File: src/rtl/proc_bus_pkg.sv
// Shared definitions for the processor load/store bus and its memory-side responder.
package proc_bus_pkg;
  localparam int ADDR_W_DEF = 8;
  localparam int DATA_W_DEF = 8;
  localparam int CNT_W      = 4;

  typedef enum logic [1:0] {
    IDLE,
    WAIT,
    RESP
  } state_t;
endpackage

File: src/rtl/proc_mem_responder_if.sv
// Load/store request/response bundle between the processor and the memory responder.
interface proc_mem_responder_if
  import proc_bus_pkg::*;
#(
  parameter int ADDR_W = ADDR_W_DEF,
  parameter int DATA_W = DATA_W_DEF
);
  logic              req_in;
  logic              we_in;
  logic [ADDR_W-1:0] addr_in;
  logic [DATA_W-1:0] wdata_in;
  logic [DATA_W-1:0] rdata_out;
  logic              ack_out;
  logic              err_out;
  logic              busy_out;

  modport master (
    output req_in, we_in, addr_in, wdata_in,
    input  rdata_out, ack_out, err_out, busy_out
  );

  modport slave (
    input  req_in, we_in, addr_in, wdata_in,
    output rdata_out, ack_out, err_out, busy_out
  );
endinterface

File: src/rtl/proc_mem_array.sv
// Single-port synchronous RAM; dout is registered and returns to zero on any edge without a read.
module proc_mem_array #(
  parameter int DEPTH  = 200,
  parameter int DATA_W = 8,
  parameter int IDX_W  = $clog2(DEPTH)
) (
  input  logic              clk_in,
  input  logic              rst_in,
  input  logic              en,
  input  logic              we,
  input  logic [IDX_W-1:0]  addr,
  input  logic [DATA_W-1:0] din,
  output logic [DATA_W-1:0] dout
);
  logic [DATA_W-1:0] mem [DEPTH];

  // Storage is deliberately left without reset.
  always_ff @(posedge clk_in) begin
    if (en && we) mem[addr] <= din;
  end

  always_ff @(posedge clk_in or negedge rst_in) begin
    if (!rst_in)         dout <= '0;
    else if (en && !we)  dout <= mem[addr];
    else                 dout <= '0;
  end
endmodule

File: src/rtl/proc_mem_responder.sv
// Memory-side responder: captures one request, inserts WAIT_CYCLES wait states, then acks for one cycle.
module proc_mem_responder
  import proc_bus_pkg::*;
#(
  parameter int ADDR_W      = ADDR_W_DEF,
  parameter int DATA_W      = DATA_W_DEF,
  parameter int DEPTH       = 200,
  parameter int WAIT_CYCLES = 2
) (
  input  logic                 clk_in,
  input  logic                 rst_in,
  proc_mem_responder_if.slave  bus
);
  localparam int IDX_W = $clog2(DEPTH);
  localparam logic [31:0] DEPTH_U = 32'(DEPTH);
  localparam logic [CNT_W-1:0] CNT_LOAD = (WAIT_CYCLES == 0) ? '0 : CNT_W'(WAIT_CYCLES - 1);

  state_t            state_q, state_d;
  logic [CNT_W-1:0]  cnt_q, cnt_d;
  logic              we_q;
  logic [ADDR_W-1:0] addr_q;
  logic [DATA_W-1:0] wdata_q;
  logic              ack_q, err_q, busy_q;

  logic              sel_we;
  logic [ADDR_W-1:0] sel_addr;
  logic [DATA_W-1:0] sel_wdata;
  logic              in_range;
  logic              mem_en;
  logic [DATA_W-1:0] mem_dout;

  // With zero wait states the store is accessed on the capture edge, so the live inputs are used.
  always_comb begin
    sel_we    = (state_q == IDLE) ? bus.we_in    : we_q;
    sel_addr  = (state_q == IDLE) ? bus.addr_in  : addr_q;
    sel_wdata = (state_q == IDLE) ? bus.wdata_in : wdata_q;
    in_range  = 32'(sel_addr) < DEPTH_U;
  end

  always_comb begin
    state_d = state_q;
    cnt_d   = cnt_q;
    case (state_q)
      IDLE: begin
        if (bus.req_in) begin
          cnt_d   = CNT_LOAD;
          state_d = (WAIT_CYCLES == 0) ? RESP : WAIT;
        end
      end
      WAIT: begin
        if (cnt_q == '0) state_d = RESP;
        else             cnt_d   = cnt_q - 1'b1;
      end
      RESP:    state_d = IDLE;
      default: state_d = IDLE;
    endcase
    mem_en = (state_d == RESP) && in_range;
  end

  always_ff @(posedge clk_in or negedge rst_in) begin
    if (!rst_in) begin
      state_q <= IDLE;
      cnt_q   <= '0;
      we_q    <= 1'b0;
      addr_q  <= '0;
      wdata_q <= '0;
      ack_q   <= 1'b0;
      err_q   <= 1'b0;
      busy_q  <= 1'b0;
    end else begin
      state_q <= state_d;
      cnt_q   <= cnt_d;
      if (state_q == IDLE && bus.req_in) begin
        we_q    <= bus.we_in;
        addr_q  <= bus.addr_in;
        wdata_q <= bus.wdata_in;
      end
      ack_q  <= (state_d == RESP);
      err_q  <= (state_d == RESP) && !in_range;
      busy_q <= (state_d != IDLE);
    end
  end

  proc_mem_array #(
    .DEPTH  (DEPTH),
    .DATA_W (DATA_W),
    .IDX_W  (IDX_W)
  ) u_mem (
    .clk_in (clk_in),
    .rst_in (rst_in),
    .en     (mem_en),
    .we     (sel_we),
    .addr   (sel_addr[IDX_W-1:0]),
    .din    (sel_wdata),
    .dout   (mem_dout)
  );

  assign bus.rdata_out = mem_dout;
  assign bus.ack_out   = ack_q;
  assign bus.err_out   = err_q;
  assign bus.busy_out  = busy_q;
endmodule

File: src/flat_wrapper.sv
// flat-port wrapper written by rule: the top's interface ports become plain ports
module proc_mem_responder_flat import proc_bus_pkg::*;
#(
  parameter int ADDR_W      = ADDR_W_DEF,
  parameter int DATA_W      = DATA_W_DEF,
  parameter int DEPTH       = 200,
  parameter int WAIT_CYCLES = 2
)
  (clk_in, rst_in, bus_req_in, bus_we_in, bus_addr_in, bus_wdata_in, bus_rdata_out, bus_ack_out, bus_err_out, bus_busy_out);
  proc_mem_responder_if #(.ADDR_W(ADDR_W), .DATA_W(DATA_W)) bus_i ();
  input  logic clk_in;
  input  logic rst_in;
  input wire logic [$bits(bus_i.req_in)-1:0] bus_req_in;
  input wire logic [$bits(bus_i.we_in)-1:0] bus_we_in;
  input wire logic [$bits(bus_i.addr_in)-1:0] bus_addr_in;
  input wire logic [$bits(bus_i.wdata_in)-1:0] bus_wdata_in;
  output wire logic [$bits(bus_i.rdata_out)-1:0] bus_rdata_out;
  output wire logic [$bits(bus_i.ack_out)-1:0] bus_ack_out;
  output wire logic [$bits(bus_i.err_out)-1:0] bus_err_out;
  output wire logic [$bits(bus_i.busy_out)-1:0] bus_busy_out;
  assign bus_i.req_in = bus_req_in;
  assign bus_i.we_in = bus_we_in;
  assign bus_i.addr_in = bus_addr_in;
  assign bus_i.wdata_in = bus_wdata_in;
  assign bus_rdata_out = bus_i.rdata_out;
  assign bus_ack_out = bus_i.ack_out;
  assign bus_err_out = bus_i.err_out;
  assign bus_busy_out = bus_i.busy_out;
  proc_mem_responder #(.ADDR_W(ADDR_W), .DATA_W(DATA_W), .DEPTH(DEPTH), .WAIT_CYCLES(WAIT_CYCLES)) u_core (.clk_in(clk_in), .rst_in(rst_in), .bus(bus_i));
endmodule
File: config.mk
export PLATFORM = asap7
export DESIGN_NAME = proc_mem_responder_flat
export DESIGN_NICKNAME = d
export VERILOG_FILES = /design/src/rtl/proc_bus_pkg.sv /design/src/rtl/proc_mem_responder_if.sv /design/src/rtl/proc_mem_array.sv /design/src/rtl/proc_mem_responder.sv /design/src/flat_wrapper.sv
export SDC_FILE = /design/constraint.sdc
export NUM_CORES = 2
export LEC_CHECK = 0
export BUFFER_PORTS_ARGS = -buffer_cell BUFx4_ASAP7_75t_R
export CORE_ASPECT_RATIO = 1.5
export CORE_UTILIZATION = 60
export CORNER = TC
export DETAILED_ROUTE_END_ITERATION = 8
export PLACE_DENSITY = 0.78
export SLEW_MARGIN = 20
export SYNTH_ARGS = -nofsm -noshare
export SYNTH_HDL_FRONTEND = slang
export SYNTH_SLANG_ARGS = --single-unit
File: constraint.sdc
# times in ps, capacitances in fF
create_clock -name clk_in -period 466 [get_ports clk_in]
set_input_delay 93.2 -clock clk_in [delete_from_list [all_inputs] [get_ports clk_in]]
set_output_delay 93.2 -clock clk_in [all_outputs]
set_load 2 [all_outputs]
# ---- Word level (Yosys, flattened, before mapping)
# Memory sizes are Yosys's and may differ from the RTL's.
# Index checks and enable logic that the tools add are counted.
# Widths: inputs -> output; s select.
dict set report word_totals {
  register_bits 34
  mem_bits_rw 1600
  output_inout_bits 11
  word_cells 40
  mem_count 1
}
# memory words width rd rd_clocked_by_memory_dff wr line
set memory_table {}
lappend memory_table {u_core.u_mem.mem 200 8 1 0 1 proc_mem_array.sv:15} ;# logic [DATA_W-1:0] mem [DEPTH];
dict set report op_classes {
  addsub 1
  order_cmp 1
  n_eq_ne 4
  mux 12
  n_reduce_logical 12
}
# op count
set op_table {}
lappend op_table {{$mux 8} 3}
lappend op_table {{$lt 8x8->1 const B} 1}
lappend op_table {{$mux 4} 2}
lappend op_table {{$pmux 4 s2} 1}
lappend op_table {{$logic_and 1x1->1} 5}
lappend op_table {{$logic_not 4->1} 1}
lappend op_table {{$mux 2} 2}
lappend op_table {{$ne 2x2->1 const B} 2}
lappend op_table {{$pmux 2 s2} 1}
lappend op_table {{$reduce_bool 2->1} 2}
lappend op_table {{$sub 4x1->4 const B} 1}
lappend op_table {{$mux 1} 3}
lappend op_table {{$reduce_and 3->1} 1}
lappend op_table {{$eq 2x1->1 const B} 1}
lappend op_table {{$eq 2x2->1 const B} 1}
lappend op_table {{$logic_not 1->1} 2}
lappend op_table {{$logic_not 2->1} 1}

# ---- Logic depth before layout (Yosys ltp)
dict set report logic_depth {
  word_depth 8
  depth_mapped 15
}

# ---- Modules after synthesis
# A second synthesis with hierarchy kept.
dict set report unflattened {
  cells_unflattened 8699
  hier_area_um2 1106.039
}
# mod n_inst cells_each area_each_um2
set by_module_without_submodules {}
lappend by_module_without_submodules {proc_mem_array 1 8560 1086.166}
lappend by_module_without_submodules {proc_mem_responder 1 139 19.873}

# ---- Worst setup path after synthesis
# No wires, ideal clock.
dict set report synth_timing {
  kind {flip-flop to flip-flop}
  startpoint {register u_core.state_q[0]}
  endpoint {memory u_core.u_mem.mem[179][5]}
  setup_ps 18.0
  arrival_ps 406.0
  t_required_ps 448.0
  slack_ps 42.1
  stages_incl_launch_ff 13
  period_less_slack_ps 423.9
  cell_sequence {DFFASRHQNx1 -> AND2x4 -> AND3x2 -> AOI21x1 -> OA211x2 -> AND2x4 -> NAND2x2 -> BUFx3 -> OR3x1 -> BUFx3 -> BUFx6f -> NAND2x1 -> OA21x2}
}
dict set report synth_between {
  elab_chain_len 7
  elab_cells_between_ends 14
}
# element line
set synth_rtl {}
lappend synth_rtl {{from (decl)} proc_mem_responder.sv:18} ;# state_t state_q, state_d;
lappend synth_rtl {{from (signal assigned)} proc_mem_responder.sv:71} ;# state_q <= state_d;
lappend synth_rtl {{$logic_not 2->1 (tied with other cells)} n/a}
lappend synth_rtl {{$mux 8 / $pmux 2 s2 (equally long branches)} {proc_mem_responder.sv:35, proc_mem_responder.sv:43}}
lappend synth_rtl {{$lt 8x8->1 / $eq 2x2->1 (equally long branches)} {proc_mem_responder.sv:37, proc_mem_responder.sv:57}}
lappend synth_rtl {{$logic_and 1x1->1} proc_mem_responder.sv:57} ;# mem_en = (state_d == RESP) && in_range;
lappend synth_rtl {{$logic_and 1x1->1} proc_mem_array.sv:19} ;# if (en && we) mem[addr] <= din;
lappend synth_rtl {{$mux 1} proc_mem_array.sv:19}
lappend synth_rtl {{$mux 1 (implied by the code)} proc_mem_array.sv:19}
lappend synth_rtl {{to (decl)} proc_mem_array.sv:15}
# Parallel ways exist; a longest one is shown, timed or not.

# ---- Worst setup path after layout
dict set report layout_timing {
  startpoint {register u_core.state_q[0]}
  endpoint {register u_core.u_mem.dout[5]}
}
dict set report layout_between {
  elab_chain_len 6
  elab_cells_between_ends 14
}
# element line
set layout_rtl {}
lappend layout_rtl {{parallel branches: the longest is 5 deep, another holds $mem_v2 200x8} n/a}
lappend layout_rtl {{$mux 8 *} proc_mem_array.sv:24} ;# else if (en && !we) dout <= mem[addr];
lappend layout_rtl {{to (signal assigned)} proc_mem_array.sv:24}
lappend layout_rtl {{to (decl)} proc_mem_array.sv:13} ;# output logic [DATA_W-1:0] dout
# Every way passes the cells marked *.
# A chain may end at the register's enable or synchronous reset.

==> flow_summary_export.csv <==
group,metric,value,unit
drt,drtPass1Iterations,6,
sta,report.final.setup_viol,0,
clock_network,clk_pin_slew_worst_paths,20,ps
drt,num_vias,69100,
placed_design,port_buffers,30,
finish,seq_area,479,sq um
pwr,leakagePower,1.20,uW
synthesis,avgSynthCellArea,0.144,sq um
clock_network,ctsRootBufferMaster,"BUFx16f",
finish,areaGrowthSynthToFinish,4.51,%
worst_setup_path,worstSetupPathType,"reg -> reg",
sta,fin_ws,0.209,ps
floorplan,io_pins,31,
synthesis,netlist_instances,7450,
worst_setup_path,cp-start-kind,"flop",
sta,hold_viol_final,0,
sta,drv_slew,0,
worst_setup_path,cp-end-kind,"flop",
drt,routedWlPerCell,3.06,um
synthesis,synth_top_cell_by_area,"DFFHQNx1",
drt,vias_per_cell,8.84,
drt,drtIter0Drc,1555,
drt,postRouteAntennaNets,0,
synthesis,ys_top_cells_by_area,"DFFHQNx1, OA21x2, NAND2x1",
grt,grt_overflow,0,
floorplan,die_h,53.8,um
synthesis,seq_area_frac_synth,44.6,%
clock_network,numCtsBuffers,79,
clock_network,insertion_delay,102,ps
sta,fin_skew,13.9,ps
floorplan,rows,191,
drt,wl_m4,1880,um
outcome,outcome,"completed",
synthesis,synth_cell_types,41,
finish,num_antenna_cells,0,
synthesis,synth_top_area_share,43.4,%
grt,grt_pass1_wl,35400,um
finish,nNetsFinal,7296,
min_path,hp-class,"in -> async",
drt,route.detailed.drc,0,
synthesis,synthesis.area,1070,sq um
clock_network,clock-sinks,1633,
floorplan,core_area,1780,sq um
clock_network,cts_tree,"built",
sta,tightestPinTransition,195,ps
clock_network,clock_path_buffers,3,
worst_setup_path,worstPathMaxFanout,32,
sta,worst_hold_slack,17.5,ps
clock_network,htreeDepth,3,
flow_run,drv_cap,0,
sta,timing.final.crit_share,100,%
grt,grt_max_degree,78,
grt,grt_pass1_vias,61500,
drt,wl_m3,13300,um
pwr,peakVddDrop,7.58,mV
placed_design,placed_cell_area,1070,sq um
synthesis,yosys_most_used_dff,"DFFHQNx1",
synthesis,async_flop_share,2.02,%
pwr,power.density,14300,nW/um^2
grt,grt_use_total,14.0,%
sta,layout_min_cycle_time,466,ps
drt,routed_wirelength,23900,um
sta,max_freq,2150,MHz
finish,final_area,1120,sq um
sta,rsz0062_at_grt,"true",
synthesis,ys_ff_latch,1633,
finish,final_layout_size_suffix_gt1_share,41.8,%
placed_design,gp_congestion,0.632,
placed_design,place_ws,-3.29,ps
placed_design,dp_hpwl,16200,um
floorplan,start_util,60.3,%
floorplan,die-area,1970,sq um
drt,routed.top_layer,"M5",
worst_setup_path,worstPathArrival,541,ps
finish,multiInputGateArea,509,sq um
drt,wl_m2,8040,um
worst_setup_path,required,541,ps
finish,fillCellCount,8273,
floorplan,die_x,36.5,um
sta,maxSlewHeadroom,39.1,%
synthesis,ys_warn_count,1,
[kinds of logic (layout without fill, tap and decap cells)]
| kind of cell | after synthesis | in the layout | share of synthesized area [%] |
|---|---|---|---|
| compound gates | 2684 | 2684 | 28.9 |
| simple gates | 2238 | 2238 | 18.5 |
| flops | 1633 | 1633 | 44.6 |
| buf+inv | 894 | 752 | 8.04 |
| other cells | 1 | 33 | 0.00407 |
[layout by cell type (no fill, tap or decap), types with 28 or more instances in the layout]
master	n
OR2x2	34
OAI22x1	256
OA33x2	96
DFFASRHQNx1	33
DFFHQNx1	1600
AND3x1	231
NAND2x1	1633
AND5x1	32
NOR2x1	36
BUFx6f	295
OA22x2	448
BUFx24	85
BUFx3	233
TIEHIx1	33
BUFx10	28
OA21x2	1677
OR3x1	203
BUFx4	30
AO21x1	130
[per-stage QoR]
stage	total power, uW	cells	util [%]	TNS, ps
final	16100	7818	63.1	0
after global routing	16400	7818	63.1	-4.04
after CTS	15900	7809	63.0	0
after detailed placement	12500	7660	60.4	-12.5
after global placement	12500	7660	60.4	-35.1
after floorplan	10800	7482	-	0
[final timing paths]
| path | slack, ps | start | endpoint | cells past startpoint |
|---|---|---|---|---|
| max in group asynchronous | 401 | rst_in | u_core.addr_q[4] | 2 |
| min reg2reg | 64 | u_core.cnt_q[3] | u_core.cnt_q[2] | 1 |
| max reg2reg | 0.2 | u_core.state_q[0] | u_core.u_mem.dout[5] | 11 |
| min in group clk_in | 19 | bus_wdata_in[2] | u_core.wdata_q[2] | 2 |
| min | 17 | rst_in | u_core.bus.err_out | 2 |
| max | 0.2 | u_core.state_q[0] | u_core.u_mem.dout[5] | 11 |
[synthesized netlist by cell type (8+ instances only)]
cell type,n
NAND2x2,13
BUFx6f,127
NOR2x1,36
BUFx12f,40
BUFx3,262
OA33x2,96
AND4x1,19
OA222x2,22
DFFASRHQNx1,33
OA22x2,448
BUFx2,414
OR3x1,203
AO21x1,140
AND3x1,231
OAI22x1,256
OR4x1,17
AO221x1,8
BUFx4f,20
OA211x2,11
AND5x1,32
OA21x2,1677
AO33x2,8
NAND2x1,1633
AND2x2,10
INVx1,25
DFFHQNx1,1600
AOI21x1,11
OR2x2,34
[power breakdown]
| group | internal [uW] | switching (uW) |
|---|---|---|
| logic | 3450 | 4180 |
| clock network | 2110 | 1460 |
| registers | 4640 | 222 |
[cell type report]
type / instances / area share (%)
clock inverter: 19 / 0.205
tap: 478 / 1.24
timing repair buffer: 582 / 6.44
clock buffer: 126 / 3.89
inverter: 25 / 0.0974
sequential: 1633 / 42.7
multi-input combinational: 4922 / 45.3
tie: 33 / 0.129
[flip-flops by register name (all words and copies together) (netlist names)]
signal,count
u_core.addr_q,8
u_core.bus.ack_out,1
u_core.bus.busy_out,1
u_core.bus.err_out,1
u_core.cnt_q,4
u_core.state_q,1
u_core.u_mem.dout,8
u_core.u_mem.mem,1600
u_core.wdata_q,8
u_core.we_q,1
[metal layers]
| layer | vias up | global-route usage [%] |
|---|---|---|
| M1 | 25500 | - |
| M2 | 39400 | 29.6 |
| M3 | 3818 | 33.2 |
| M4 | 344 | 1.60 |
| M5 | 0 | 2.93 |
| M6 | 0 | 0 |
| M7 | - | 0 |
[timing repair]
action,4_1_cts,5_1_grt
gates resized for setup,0,10
cloned,0,1
endpoints found under the hold margin,28,0
endpoints found under the setup margin,1,21
hold buffers,1,0
setup buffers,3,8
pin swaps,0,13
[critical path, stage by stage (launching register included)]
cell         delay, ps
DFFASRHQNx1         80
AND2x4              34
OR3x1               38
AND2x6              39
BUFx3               27
BUFx6f              30
OA22x2              37
AND3x1              19
OA33x2              44
AND4x1              30
OA222x2             37
AOI21x1             12
Note: power is estimated with default switching activity, not from simulation.
